<file path="src/rtl/fetch_queue_if.sv">
`default_nettype none
// ============================================================================
//  Module   : fetch_queue_if
//  Purpose  : Instruction-memory request/response and decode-side handshake
//             bundle for the fetch queue.
//  Revision : 1.0
// ============================================================================
interface fetch_queue_if #(
    parameter int AW = 32,
    parameter int DW = 32
);
    logic          imem_req_valid;
    logic          imem_req_ready;
    logic [AW-1:0] imem_req_addr;
    logic          imem_resp_valid;
    logic [DW-1:0] imem_resp_data;
    logic          inst_valid;
    logic          inst_ready;
    logic [DW-1:0] inst;
    logic [AW-1:0] inst_pc;
    logic [AW-1:0] inst_pcplus4;

    modport master (
        output imem_req_valid, imem_req_addr, inst_valid, inst, inst_pc, inst_pcplus4,
        input  imem_req_ready, imem_resp_valid, imem_resp_data, inst_ready
    );

    modport slave (
        input  imem_req_valid, imem_req_addr, inst_valid, inst, inst_pc, inst_pcplus4,
        output imem_req_ready, imem_resp_valid, imem_resp_data, inst_ready
    );
endinterface
`default_nettype wire

</file>
<file path="src/rtl/fetch_queue.sv">
`default_nettype none
// ============================================================================
//  Module   : fetch_queue
//  Purpose  : In-order fetch queue between the PC and decode with flush squash.
//             Optional macro FETCH_QUEUE_PERF_EN adds stall/drop counters.
//  Revision : 1.0
// ============================================================================
module fetch_queue #(
    parameter int DEPTH = 4,
    parameter int AW    = 32,
    parameter int DW    = 32
) (
    input  wire logic          CLK,
    input  wire logic          Reset,
    input  wire logic [AW-1:0] PC,
    output logic               PCEn,
    input  wire logic          Flush,
    fetch_queue_if.master      bus
`ifdef FETCH_QUEUE_PERF_EN
    ,
    output logic [31:0]        stall_cycles,
    output logic [31:0]        flush_drops
`endif
);

    localparam int PW = $clog2(DEPTH);
    localparam int CW = PW + 1;
    localparam logic [CW-1:0] C_DEPTH   = CW'(DEPTH);
    localparam logic [CW:0]   C_DEPTH_W = (CW+1)'(DEPTH);

    logic [DEPTH-1:0] alloc_q;
    logic [DEPTH-1:0] filled_q;
    logic [AW-1:0]    pc_q   [DEPTH];
    logic [AW-1:0]    pc4_q  [DEPTH];
    logic [DW-1:0]    data_q [DEPTH];

    logic [PW-1:0] head_q, tail_q, fill_q, head_d, tail_d, fill_d;
    logic [CW-1:0] alloc_cnt_q, pending_q, drop_q;
    logic [CW-1:0] alloc_cnt_d, pending_d, drop_d;

    logic [CW:0] w_outstanding;
    logic        w_req_valid, w_fire, w_fill, w_drop, w_pop, w_inst_valid;

    assign w_outstanding = {1'b0, pending_q} + {1'b0, drop_q};
    assign w_req_valid   = !Reset && !Flush && (alloc_cnt_q < C_DEPTH) && (w_outstanding < C_DEPTH_W);
    assign w_fire        = w_req_valid && bus.imem_req_ready;
    // Responses with nothing outstanding are protocol errors and fall through both terms.
    assign w_drop        = bus.imem_resp_valid && (drop_q != '0);
    assign w_fill        = bus.imem_resp_valid && (drop_q == '0) && (pending_q != '0);
    assign w_inst_valid  = alloc_q[head_q] && filled_q[head_q];
    assign w_pop         = w_inst_valid && bus.inst_ready;

    assign PCEn              = w_fire || (Flush && !Reset);
    assign bus.imem_req_valid = w_req_valid;
    assign bus.imem_req_addr  = PC;
    assign bus.inst_valid     = w_inst_valid;
    assign bus.inst           = data_q[head_q];
    assign bus.inst_pc        = pc_q[head_q];
    assign bus.inst_pcplus4   = pc4_q[head_q];

    always_comb begin
        head_d      = head_q;
        tail_d      = tail_q;
        fill_d      = fill_q;
        alloc_cnt_d = alloc_cnt_q;
        pending_d   = pending_q;
        drop_d      = drop_q;
        if (Flush) begin
            head_d      = '0;
            tail_d      = '0;
            fill_d      = '0;
            alloc_cnt_d = '0;
            pending_d   = '0;
            // A response landing in the flush cycle is itself one of the squashed ones.
            if (w_outstanding != '0)
                drop_d = w_outstanding[CW-1:0] - CW'(bus.imem_resp_valid);
            else
                drop_d = '0;
        end else begin
            tail_d      = tail_q + PW'(w_fire);
            fill_d      = fill_q + PW'(w_fill);
            head_d      = head_q + PW'(w_pop);
            alloc_cnt_d = alloc_cnt_q + CW'(w_fire) - CW'(w_pop);
            pending_d   = pending_q + CW'(w_fire) - CW'(w_fill);
            drop_d      = drop_q - CW'(w_drop);
        end
    end

    always_ff @(posedge CLK or posedge Reset) begin
        if (Reset) begin
            head_q      <= '0;
            tail_q      <= '0;
            fill_q      <= '0;
            alloc_cnt_q <= '0;
            pending_q   <= '0;
            drop_q      <= '0;
        end else begin
            head_q      <= head_d;
            tail_q      <= tail_d;
            fill_q      <= fill_d;
            alloc_cnt_q <= alloc_cnt_d;
            pending_q   <= pending_d;
            drop_q      <= drop_d;
        end
    end

    always_ff @(posedge CLK or posedge Reset) begin
        if (Reset) begin
            alloc_q  <= '0;
            filled_q <= '0;
            for (int i = 0; i < DEPTH; i++) begin
                pc_q[i]   <= '0;
                pc4_q[i]  <= '0;
                data_q[i] <= '0;
            end
        end else if (Flush) begin
            alloc_q  <= '0;
            filled_q <= '0;
        end else begin
            if (w_fire) begin
                alloc_q[tail_q]  <= 1'b1;
                filled_q[tail_q] <= 1'b0;
                pc_q[tail_q]     <= PC;
                pc4_q[tail_q]    <= PC + AW'(4);
            end
            if (w_fill) begin
                filled_q[fill_q] <= 1'b1;
                data_q[fill_q]   <= bus.imem_resp_data;
            end
            if (w_pop) begin
                alloc_q[head_q]  <= 1'b0;
                filled_q[head_q] <= 1'b0;
            end
        end
    end

`ifdef FETCH_QUEUE_PERF_EN
    logic [31:0] stall_q, drops_q;
    logic        w_stall, w_discard;

    assign w_stall   = bus.inst_ready && !w_inst_valid;
    assign w_discard = bus.imem_resp_valid && (Flush ? (w_outstanding != '0) : (drop_q != '0));

    always_ff @(posedge CLK or posedge Reset) begin
        if (Reset) begin
            stall_q <= '0;
            drops_q <= '0;
        end else begin
            if (w_stall && (stall_q != '1))
                stall_q <= stall_q + 32'd1;
            if (w_discard && (drops_q != '1))
                drops_q <= drops_q + 32'd1;
        end
    end

    assign stall_cycles = stall_q;
    assign flush_drops  = drops_q;
`endif

endmodule
`default_nettype wire

</file>
<file path="src/flat_wrapper.sv">
// flat-port wrapper written by rule: the top's interface ports become plain ports
module fetch_queue_flat 
#(
    parameter int DEPTH = 4,
    parameter int AW    = 32,
    parameter int DW    = 32
)
  (CLK, Reset, PC, PCEn, Flush, bus_imem_req_valid, bus_imem_req_addr, bus_inst_valid, bus_inst, bus_inst_pc, bus_inst_pcplus4, bus_imem_req_ready, bus_imem_resp_valid, bus_imem_resp_data, bus_inst_ready);
  fetch_queue_if #(.AW(AW), .DW(DW)) bus_i ();
  input  wire logic CLK;
  input  wire logic Reset;
  input  wire logic [AW-1:0] PC;
  output logic PCEn;
  input  wire logic Flush;
  output wire logic [$bits(bus_i.imem_req_valid)-1:0] bus_imem_req_valid;
  output wire logic [$bits(bus_i.imem_req_addr)-1:0] bus_imem_req_addr;
  output wire logic [$bits(bus_i.inst_valid)-1:0] bus_inst_valid;
  output wire logic [$bits(bus_i.inst)-1:0] bus_inst;
  output wire logic [$bits(bus_i.inst_pc)-1:0] bus_inst_pc;
  output wire logic [$bits(bus_i.inst_pcplus4)-1:0] bus_inst_pcplus4;
  input wire logic [$bits(bus_i.imem_req_ready)-1:0] bus_imem_req_ready;
  input wire logic [$bits(bus_i.imem_resp_valid)-1:0] bus_imem_resp_valid;
  input wire logic [$bits(bus_i.imem_resp_data)-1:0] bus_imem_resp_data;
  input wire logic [$bits(bus_i.inst_ready)-1:0] bus_inst_ready;
  assign bus_imem_req_valid = bus_i.imem_req_valid;
  assign bus_imem_req_addr = bus_i.imem_req_addr;
  assign bus_inst_valid = bus_i.inst_valid;
  assign bus_inst = bus_i.inst;
  assign bus_inst_pc = bus_i.inst_pc;
  assign bus_inst_pcplus4 = bus_i.inst_pcplus4;
  assign bus_i.imem_req_ready = bus_imem_req_ready;
  assign bus_i.imem_resp_valid = bus_imem_resp_valid;
  assign bus_i.imem_resp_data = bus_imem_resp_data;
  assign bus_i.inst_ready = bus_inst_ready;
  fetch_queue #(.DEPTH(DEPTH), .AW(AW), .DW(DW)) u_core (.CLK(CLK), .Reset(Reset), .PC(PC), .PCEn(PCEn), .Flush(Flush), .bus(bus_i));
endmodule
</file>
<file path="config.mk">
export PLATFORM = ihp-sg13g2
export DESIGN_NAME = fetch_queue_flat
export DESIGN_NICKNAME = d
export VERILOG_FILES = /design/src/rtl/fetch_queue_if.sv /design/src/rtl/fetch_queue.sv /design/src/flat_wrapper.sv
export SDC_FILE = /design/constraint.sdc
export NUM_CORES = 1
export LEC_CHECK = 0
export ABC_AREA = 1
export BUFFER_PORTS_ARGS = -buffer_cell sg13g2_buf_2
export CORE_MARGIN = 30
export CORE_UTILIZATION = 50
export CTS_CLUSTER_SIZE = 5
export DETAILED_ROUTE_END_ITERATION = 10
export PLACE_DENSITY = 0.71
export SKIP_LAST_GASP = 1
export SYNTH_ARGS = -nofsm -noshare
export SYNTH_HDL_FRONTEND = slang
export SYNTH_SLANG_ARGS = --single-unit
</file>
<file path="constraint.sdc">
create_clock -name CLK -period 15.45 [get_ports CLK]
set_clock_uncertainty 0.15 [all_clocks]
set_input_delay 3.09 -clock CLK [delete_from_list [all_inputs] [get_ports CLK]]
set_output_delay 3.09 -clock CLK [all_outputs]
set_load 0.01 [all_outputs]
</file>
== Word-level counts from Yosys, hierarchy flattened ==
Cells that the tools add are included.
Storage, ports and cells
  word-level logic and storage cells: 122
  input bits: 70
  register bits after elaboration: 407
Operators by class
  $add $sub $neg: 11
  mux-type cells: 43
  reduce and logical (&&, ||, !) cells: 24
  magnitude comparators: 13
  bitwise gates (word level): 11
Operators with widths (count)
  128-bit bitwise mux: 3
  32-bit 2-to-1 mux: 8
  32-bit binary-select mux with 2-bit select: 3
  32-bit demux with 2-bit select: 2
  4-bit 2-to-1 mux: 10
  32-bit by 3-bit adder with 32-bit output, second input constant: 1
  1-bit logical AND: 15
  4-bit bitwise AND: 3
  3-bit 2-to-1 mux: 4
  3-bit by 1-bit subtractor with 3-bit output: 4
  3-bit >= comparator, second input constant: 3
  2-bit by 3-bit less-than comparator with 1-bit output, second input constant: 3
  2-bit inverter with 3-bit output: 3
  4-bit inverter: 2
  4-bit OR: 2
  2-bit by 1-bit adder with 2-bit output: 3
  3-bit by 1-bit adder with 3-bit output: 2
  1-bit demux with 2-bit select: 3
  2-bit by 1-bit >= comparator with 1-bit output, second input constant: 3
  3-bit by 1-bit less-than comparator with 1-bit output, second input constant: 2
  2-bit 2-to-1 mux: 3
  3-bit nonzero test: 2
  1-bit 2-to-1 mux: 5
  3-bit by 3-bit adder with 4-bit output: 1
  other kinds (9): 12

== Longest topological paths before layout ==
Gate-level depths: netlist of the first run.
  depth in word-level cells: 14
  gate-level depth with buffers: 14
  depth with buffers taken out: 12

== Least setup slack after synthesis of the first run ==
OpenSTA, ideal clock, no wires.
  path kind: input-to-output
  from: input port Flush
  to: output port PCEn
  path slack: 8.595 ns
  arrival: 3.615 ns
  stages on the path: 3
  required time: 12.210 ns
  cell sequence: nor4_1 -> nand2_1 -> o21ai_1
Between the ends
  cells in the longest elaborated chain, start to end: 6
  elaborated cells on any way between the ends: 7
  classes of those cells: reduce/logical (7)
Ends and longest elaborated chain
  start, declared: RTL line flat_wrapper.sv:14  | input wire logic Flush;
  1-bit logical NOT: RTL line fetch_queue.sv:45  | assign w_req_valid = !Reset && !Flush && (alloc_cnt_q < C_DEPTH) && (w_outstanding < C_DEPTH_W);
  1-bit logical AND (3 in a row): RTL line fetch_queue.sv:45
  1-bit logical AND: RTL line fetch_queue.sv:46  | assign w_fire = w_req_valid && bus.imem_req_ready;
  1-bit logical OR (*): RTL line fetch_queue.sv:53  | assign PCEn = w_fire || (Flush && !Reset);
  end, declared: RTL line flat_wrapper.sv:13  | output logic PCEn;
Every way passes the cells marked *; elsewhere a longest branch is shown, timed or not.

== Worst setup path in the final report of the first run ==
Same ends and word-level chain as after synthesis.

==> impl_metrics.json, run 1 <==
{
  "status": "complete, but fails checks",
  "violations": "max-fanout violations",
  "cpLargestDelayFamily": "buffers and inverters",
  "startpoint": "Flush",
  "cts-hold-fix-buffers": 0,
  "gp_congestion": 0.555,
  "seq_area_frac_synth_pct": 61.1,
  "cts_buffer_depth": 3,
  "clk_latency_ns": 0.40,
  "htreeDepth": 4,
  "overflow": 0,
  "numCtsBuffers": 97,
  "cts-root-buf": "buf_8",
  "crit_path_max_fanout": 8,
  "worstReg2RegEnd": "u_core.pc_q[83]$_DFFE_PP0P_",
  "worst-path-stages": 5,
  "post_dp_cell_area_um2": 34400,
  "grt.metal4_usage_pct": 0.204,
  "max_freq_ghz": 0.144,
  "p_leak_nw": 1810,
  "cts.sinks": 399,
  "syn_inst": 1830,
  "synthDistinctLibCells": 25,
  "synth.avg_cell_area_um2": 17.5,
  "fp.dieH_um": 313,
  "slew_headroom_pct": 81.9,
  "clkSlewWorstSetupHoldPaths_ns": 0.02,
  "ff2ff_path_depth": 15,
  "fin_crit_sh_pct": 44.9,
  "worstPathRequired_ns": 12.21,
  "ctsResizeCount": 0,
  "synth_flop_cell": "dfrbpq_1",
  "postCtsSetupBuffers": 0,
  "cts_tree": "done",
  "finalSetupViolations": 0,
  "ys_ff_latch": 399,
  "die_area_um2": 97900,
  "grt_pass1_wl_um": 106000,
  "grt_pass1_vias": 14949,
  "antenna_found_initial": 0,
  "grt_util_metal3_pct": 14.9,
  "r2r-start": "u_core.drop_q[1]$_DFF_PP0_",
  "grt_start_max_net_pins": 17,
  "drt_iter0_drc": 812,
  "p_per_area_nw_per_um2": 88.6,
  "synth_area_um2": 32000,
  "die_x_um": 313,
  "drive_gt1_share_pct": 14.0,
  "nWellTaps": 0,
  "critical_path_arrival_ns": 3.70,
  "rows": 66,
  "min_period_ns": 6.94,
  "grt_usage_pct": 9.04,
  "finalNetCount": 2276,
  "hold_slack_ns": 0.136,
  "start_util_pct": 50.8,
  "avgRoutedWirePerCell_um": 31.4,
  "rrSetupSlack_ns": 12.44,
  "postLayoutCellArea_um2": 38700,
  "slowest_delay_ns": 0.17,
  "io_buffers": 200,
  "drcViolationCount": 0,
  "dpl.hpwl_um": 51900,
  "postSynthNetCount": 1900,
  "routed_wl_um": 69300,
  "total_power_w": 0.00343,
  "drv_fanout": 1,
  "finalSetupTns_ns": 0,
  "antenna_cells": 0,
  "metal2_usage_pct": 21.7,
  "crit_path_start_kind": "input port",
  "rsz0062_at_grt": "no",
  "path_cells": "buf_2 > buf_1 > inv_1 > o21ai_1 > buf_2",
  "crit_path_end_kind": "output pin",
  "vdd_drop_max_mv": 3.22,
  "ios": 201,
  "hold_viol_final": 0,
  "crit_path_frequent_cell": "buf_2",
  "worst_pin_slew_ns": 0.455,
  "hp-class": "reg -> reg",
  "antenna_left": 0,
  "viasPerCell": 6.61,
  "fill_cells": 3054,
  "crit_buf_inv": 4,
  "crit_slowest_cell": "inv_1",
  "area_growth_pct": 21.1,
  "core_area_um2": 63000,
  "vias": 14575,
  "maxCapViolCount": 0,
  "grt-busiest-layer": "Metal2",
  "ys_warn_count": 1,
  "slew_viol_final": 0,
  "crit_end": "PCEn",
  "finish.utilization_pct": 61.5,
  "first_pass_iters": 5,
  "path_class": "in -> out"
}
==> report_power, final <==
part / switching [W] / total [W] / internal (W)
registers: 0.0000694 / 0.00175 / 0.00168
logic: 0.000230 / 0.000415 / 0.000184
clock network: 0.000366 / 0.00127 / 0.000904
==> worst min-delay path, stage by stage (launching register included) <==
cell and delay [ns]:
dfrbpq_1 0.17, nand2_1 0.04, o21ai_1 0.04
==> stage by stage <==
stage	setup slack, ns	instances
global route	8.40	2205
floorplan	5.29	1830
CTS	8.50	2205
global placement	8.49	2107
detailed placement	8.51	2107
finish	8.51	2205
==> synth_stat cells (4+ instances only) <==
library cell,number,area (um^2)
a21o_1,8,102
a21oi_1,58,526
a22oi_1,194,2100
buf_1,155,1120
dfrbpq_1,399,19500
inv_1,107,582
mux2_1,48,871
nand2_1,419,3040
nand3_1,16,145
nand4_1,4,43.5
nor2_1,65,472
nor2b_1,6,54.4
nor3_1,9,81.6
nor3_2,4,65.3
o21ai_1,296,2690
xnor2_1,21,305
xor2_1,6,87.1
==> cell usage in the layout, fill, tap and decap left out <==
cell      netlist  routed
buf_16          0      96
nor4_1          1       1
buf_2           0     200
nand4_1         4       4
nor3_2          4       4
xnor2_1        21      21
inv_1         107     108
a221oi_1        1       1
dfrbpq_1      399     399
xor2_1          6       6
nor3_1          9       9
nand2_1       419     419
nor2_2          1       1
a21o_1          8       8
nor2b_1         6       6
nand3_1        16      16
nor2_1         65      65
a22oi_1       194     194
buf_1         155     233
inv_2           3       3
nand2_2         3       3
o21ai_1       296     296
buf_8           0       1
nand2b_1        3       3
mux2_1         48      48
and2_1          2       2
a21oi_1        58      58
==> per-layer routing <==
layer	wire, um	part of all wire [%]
Metal4	2170	3.1
Metal5	0	0
Metal3	31800	46
Metal2	35300	51
==> final cells by class <==
type / instances / area (um^2) / share of cell area, %
Clock buffer: 97 / 4380 / 11.3
Clock inverter: 1 / 5.44 / 0.0140
Inverter: 110 / 604 / 1.56
Multi-Input combinational cell: 1165 / 10700 / 27.6
Sequential cell: 399 / 19500 / 50.4
Timing Repair Buffer: 433 / 3510 / 9.05
==> logic make-up after synthesis <==
kind of cell    after synthesis  synth area share (%)
xor+xnor                     27                  1.23
compound gates              557                  17.0
simple gates                533                  12.5
mux                          48                  2.72
buf+inv                     266                  5.45
flops                       399                  61.1
==> sequential cells by signal, summed over array words and instances, names as in the netlist <==
register	flops
u_core.alloc_q	4
u_core.tail_q	2
u_core.pc4_q	128
u_core.drop_q	3
u_core.head_q	2
u_core.fill_q	2
u_core.pc_q	120
u_core.filled_q	4
u_core.pending_q	3
u_core.data_q	128
u_core.alloc_cnt_q	3
==> worst min-delay path by stage <==
stage | endpoint | start | slack [ns] | depth (start not counted)
final | u_core.pc4_q[96]$_DFFE_PP0P_ | u_core.pc4_q[96]$_DFFE_PP0P_ | 0.14 | 2
after CTS | u_core.pc_q[77]$_DFFE_PP0P_ | u_core.pc_q[77]$_DFFE_PP0P_ | 0.14 | 2
after floorplan | u_core.pc_q[2]$_DFFE_PP0P_ | u_core.pc_q[2]$_DFFE_PP0P_ | 0.12 | 2
after global routing | u_core.data_q[55]$_DFFE_PP0P_ | u_core.data_q[55]$_DFFE_PP0P_ | 0.15 | 2
after detailed placement | u_core.pc_q[6]$_DFFE_PP0P_ | u_core.pc_q[6]$_DFFE_PP0P_ | 0.13 | 2
after global placement | u_core.pc_q[95]$_DFFE_PP0P_ | u_core.pc_q[95]$_DFFE_PP0P_ | 0.13 | 2
Note: power is estimated with default switching activity, not from simulation.
==> run 2: changes to the inputs <==
- PLACE_DENSITY: 0.71 -> 0.74
- clock period: 15.45 -> 5.75 ns (I/O delays scaled with it)
==> impl_metrics.json, run 2 (same netlist as run 1, synthesis figures left out) <==
{
  "status": "complete, but fails checks",
  "violations": "max-fanout violations",
  "cts_tree": "done",
  "first_pass_iters": 5,
  "start_util_pct": 50.8,
  "metal3_length_um": 31600,
  "grt_pass1_wl_um": 106000,
  "max_freq_ghz": 0.274,
  "slew_viol_final": 0,
  "final_cell_mix": "nand2_1 (419), dfrbpq_1 (399), o21ai_1 (296)",
  "vias": 14900,
  "combPwrFrac_pct": 12.1,
  "overflow": 0,
  "cts-hold-fix-buffers": 0,
  "maxCapViolCount": 0,
  "finalSetupViolations": 0,
  "clkSlewWorstSetupHoldPaths_ns": 0.02,
  "worstReg2RegEnd": "u_core.pc_q[71]$_DFFE_PP0P_",
  "cts-root-buf": "buf_8",
  "fp.dieH_um": 313,
  "dp_slack_ns": 1.98,
  "p_per_area_nw_per_um2": 239,
  "switching_share_pct": 19.5,
  "hold_viol_final": 0,
  "crit_path_start_kind": "register",
  "critical_path_arrival_ns": 2.35,
  "grt_pass1_vias": 14809,
  "drive_gt1_share_pct": 14.0,
  "rows": 66,
  "finalSetupTns_ns": 0,
  "p_int_w": 0.00743,
  "finalNetCount": 2275,
  "final_common_cell": "nand2_1",
  "io_buffers": 200,
  "cts.sinks": 399,
  "die_x_um": 313,
  "ctsResizeCount": 0,
  "wirelength_metal2_um": 36300,
  "min_period_ns": 3.65,
  "drv_fanout": 1,
  "cts_buffer_depth": 3,
  "largest_registers": "u_core.data_q x128, u_core.pc4_q x128, u_core.pc_q x120",
  "total_power_w": 0.00924,
  "worstPathRequired_ns": 4.45,
  "p_seq_share_pct": 50.9,
  "crit_end": "bus_inst_pcplus4[30]",
  "rsz0062_at_grt": "no",
  "area_growth_pct": 21.1,
  "antenna_left": 0,
  "p_sw_w": 0.00180,
  "core_area_um2": 63000,
  "dpl.hpwl_um": 52700,
  "gp_congestion": 0.556,
  "drt_iter0_drc": 843,
  "htreeDepth": 4,
  "vdd_drop_max_mv": 5.21,
  "fin_crit_sh_pct": 63.4,
  "worst_pin_slew_ns": 0.395,
  "crit_path_end_kind": "output pin",
  "r2r-start": "u_core.drop_q[1]$_DFF_PP0_",
  "p_leak_nw": 1820,
  "hp-class": "reg -> reg",
  "clk_latency_ns": 0.40,
  "die_area_um2": 97900,
  "rrSetupSlack_ns": 2.99,
  "routed_wl_um": 70600,
  "grt_start_max_net_pins": 17,
  "p_clk_share_pct": 37.0,
  "crit_path_max_fanout": 8,
  "drcViolationCount": 0,
  "slew_headroom_pct": 84.3,
  "path_class": "reg -> out",
  "ff2ff_path_depth": 14,
  "viasPerCell": 6.76,
  "nWellTaps": 0,
  "setup_slack_ns": 2.10,
  "grt_usage_pct": 9.10,
  "numCtsBuffers": 97,
  "startpoint": "u_core.head_q[1]$_DFF_PP0_",
  "ios": 201,
  "metal4_length_um": 2660,
  "avgRoutedWirePerCell_um": 32.0,
  "postCtsSetupBuffers": 0,
  "antenna_cells": 0,
  "antenna_found_initial": 0
}
-- run 2: critical path: stages, from the launching register on --
cell and delay (ns):
dfrbpq_1 0.20, inv_1 0.05, nor2_1 0.15, buf_1 0.27, buf_1 0.21, buf_1 0.23
buf_1 0.25, buf_1 0.25, a22oi_1 0.14, nand2_1 0.08, buf_2 0.11
-- run 2: metrics by stage --
stage / area (um^2) / hold WS (ns) / utilization, % / std cells
finish: 38700 / 0.135 / 61.5 / 2204
global route: 38700 / 0.145 / 61.5 / 2204
CTS: 38700 / 0.139 / 61.5 / 2204
detailed placement: 34400 / 0.131 / 54.5 / 2106
global placement: 34400 / 0.127 / 54.5 / 2106
floorplan: 32000 / 0.117 / - / 1830
-- run 2: layout make-up --
cell class | instances | area, um^2
Clock inverter | 1 | 5.44
Multi-Input combinational cell | 1165 | 10700
Fill cell | 3037 | 24200
Timing Repair Buffer | 432 | 3500
Inverter | 110 | 606
Sequential cell | 399 | 19500
Clock buffer | 97 | 4380
-- run 2: worst min path at each step --
stage                            startpoint                           end  cells after the start
2_1_floorplan    u_core.pc_q[2]$_DFFE_PP0P_    u_core.pc_q[2]$_DFFE_PP0P_                      2
3_5_place_dp   u_core.pc4_q[46]$_DFFE_PP0P_  u_core.pc4_q[46]$_DFFE_PP0P_                      2
5_1_grt        u_core.pc4_q[65]$_DFFE_PP0P_  u_core.pc4_q[65]$_DFFE_PP0P_                      2
6_report       u_core.pc4_q[65]$_DFFE_PP0P_  u_core.pc4_q[65]$_DFFE_PP0P_                      2
4_1_cts         u_core.pc_q[31]$_DFFE_PP0P_   u_core.pc_q[31]$_DFFE_PP0P_                      2
3_3_place_gp   u_core.pc4_q[14]$_DFFE_PP0P_  u_core.pc4_q[14]$_DFFE_PP0P_                      2
-- run 2: routing by layer --
layer | up-vias | track usage, % | share of wire (%)
Metal1 | 7298 | - | -
Metal4 | 2 | 0.191 | 3.8
Metal3 | 440 | 14.6 | 45
Metal5 | - | 0 | 0.038
Metal2 | 7160 | 22.4 | 51
-- run 2: power groups by stage --
stage	combinational, W	sequential (W)	clock, W
after global routing	0.00124	0.00474	0.00354
after detailed placement	0.00113	0.00472	0
after CTS	0.00114	0.00470	0.00342
after global placement	0.00109	0.00470	0
after floorplan	0.000645	0.00470	0
final	0.00112	0.00470	0.00342
==> run 3: changes to the inputs <==
- PLACE_DENSITY: 0.74 -> 0.71
- clock period: 5.75 -> 3.45 ns (I/O delays scaled with it)
==> impl_metrics.json, run 3 (same netlist as run 1, synthesis figures left out) <==
{
  "finalSetupTns_ns": 0,
  "rrSetupSlack_ns": 0.86,
  "gp_congestion": 0.549,
  "cts.sinks": 399,
  "postLayoutCellArea_um2": 38900,
  "violations": "max-fanout violations",
  "grt_util_metal3_pct": 14.9,
  "core_area_um2": 63000,
  "antenna_found_initial": 0,
  "path_class": "reg -> out",
  "overflow": 0,
  "p_per_area_nw_per_um2": 395,
  "htreeDepth": 4,
  "grt_usage_pct": 9.12,
  "rows": 66,
  "maxCapViolCount": 0,
  "cts_tree": "done",
  "fin_crit_sh_pct": 87.2,
  "grt_pass1_wl_um": 106000,
  "max_freq_ghz": 0.332,
  "clkSlewWorstSetupHoldPaths_ns": 0.02,
  "grt-busiest-layer": "Metal2",
  "metal2_usage_pct": 22.0,
  "vias": 14677,
  "routed_wl_um": 69800,
  "avgRoutedWirePerCell_um": 31.4,
  "fp.dieH_um": 313,
  "clk_latency_ns": 0.40,
  "nWellTaps": 0,
  "antenna_left": 0,
  "crit_path_start_kind": "register",
  "drive_gt1_share_pct": 14.4,
  "postCtsSetupBuffers": 0,
  "slew_headroom_pct": 74.7,
  "io_buffers": 200,
  "status": "complete, but fails checks",
  "final_common_cell": "nand2_1",
  "finalNetCount": 2290,
  "critical_path_arrival_ns": 2.17,
  "grt_start_max_net_pins": 17,
  "worst_pin_slew_ns": 0.635,
  "drt_iter0_drc": 780,
  "ios": 201,
  "die_x_um": 313,
  "cts-root-buf": "buf_8",
  "antenna_cells": 0,
  "grt.metal4_usage_pct": 0.252,
  "drcViolationCount": 0,
  "die_area_um2": 97900,
  "cts_buffer_depth": 3,
  "p_leak_nw": 1800,
  "ctsResizeCount": 0,
  "cts-hold-fix-buffers": 0,
  "final_cell_mix": "nand2_1 (419), dfrbpq_1 (399), o21ai_1 (296)",
  "hold_viol_final": 0,
  "dpl.hpwl_um": 52400,
  "rsz0062_at_grt": "no",
  "grt_pass1_vias": 15027,
  "finalSetupViolations": 0,
  "area_growth_pct": 21.5,
  "slew_viol_final": 0,
  "drv_fanout": 1,
  "first_pass_iters": 5,
  "vdd_drop_max_mv": 8.25,
  "worstPathRequired_ns": 2.61,
  "min_period_ns": 3.01,
  "viasPerCell": 6.61,
  "numCtsBuffers": 97,
  "post_dp_cell_area_um2": 34500,
  "largest_registers": "u_core.data_q x128, u_core.pc4_q x128, u_core.pc_q x120",
  "crit_path_end_kind": "output pin",
  "crit_path_max_fanout": 8,
  "hp-class": "reg -> reg",
  "fill_cells": 3060,
  "start_util_pct": 50.8
}
==> run 3: cell types whose count changed in the layout (fill, tap and decap cells not counted), sizes merged <==
cell / change
buf: +15
==> run 3: final cells by class <==
class | instances | area [um^2] | area share [%]
clock inverters | 1 | 5.44 | 0.0140
inverters | 110 | 610 | 1.57
multi-input cells | 1165 | 10700 | 27.5
flip-flops and latches | 399 | 19500 | 50.3
clock buffers | 97 | 4380 | 11.3
repair buffers | 447 | 3650 | 9.37
==> run 3: final timing paths <==
path / start / to / depth (start not counted)
min in group asynchronous: Reset / u_core.tail_q[1]$_DFF_PP0_ / 3
worst max register to register: u_core.drop_q[1]$_DFF_PP0_ / u_core.pc_q[24]$_DFFE_PP0P_ / 14
worst min register to register: u_core.data_q[95]$_DFFE_PP0P_ / u_core.data_q[95]$_DFFE_PP0P_ / 2
worst min-delay path: u_core.data_q[95]$_DFFE_PP0P_ / u_core.data_q[95]$_DFFE_PP0P_ / 2
worst max-delay path: u_core.head_q[0]$_DFF_PP0_ / bus_inst_pc[25] / 8
max in group asynchronous: Reset / u_core.pc4_q[64]$_DFFE_PP0P_ / 6
==> run 3: per-stage QoR <==
stage          worst slack (ns)  power [W]  instances  hold slack, ns  util, %
6_report                  0.442     0.0154       2219           0.136     61.7
5_1_grt                   0.213     0.0158       2219           0.149     61.7
4_1_cts                   0.407     0.0154       2219           0.138     61.7
3_5_place_dp              0.570    0.00974       2121           0.131     54.8
3_3_place_gp              0.663    0.00967       2121           0.127     54.8
2_1_floorplan             0.679    0.00887       1830           0.117        -
==> run 3: routing by layer <==
| layer | routed length (um) | up-vias |
|---|---|---|
| Metal1 | - | 7336 |
| Metal4 | 1850 | 0 |
| Metal5 | 0 | - |
| Metal3 | 31700 | 342 |
| Metal2 | 36200 | 6999 |
==> run 3: worst max-delay path, cell delays in order (launching register included) <==
cell and delay [ns]:
dfrbpq_1 0.22, inv_1 0.07, nor2_1 0.49, buf_2 0.30, buf_1 0.18, buf_1 0.23, a22oi_1 0.12, nand2_1 0.07
buf_2 0.10
==> run 3: power by group <==
part / switching (W) / internal, W
registers: 0.000314 / 0.00752
logic: 0.00103 / 0.000827
clock network: 0.00162 / 0.00405
total: 0.00297 / 0.0124
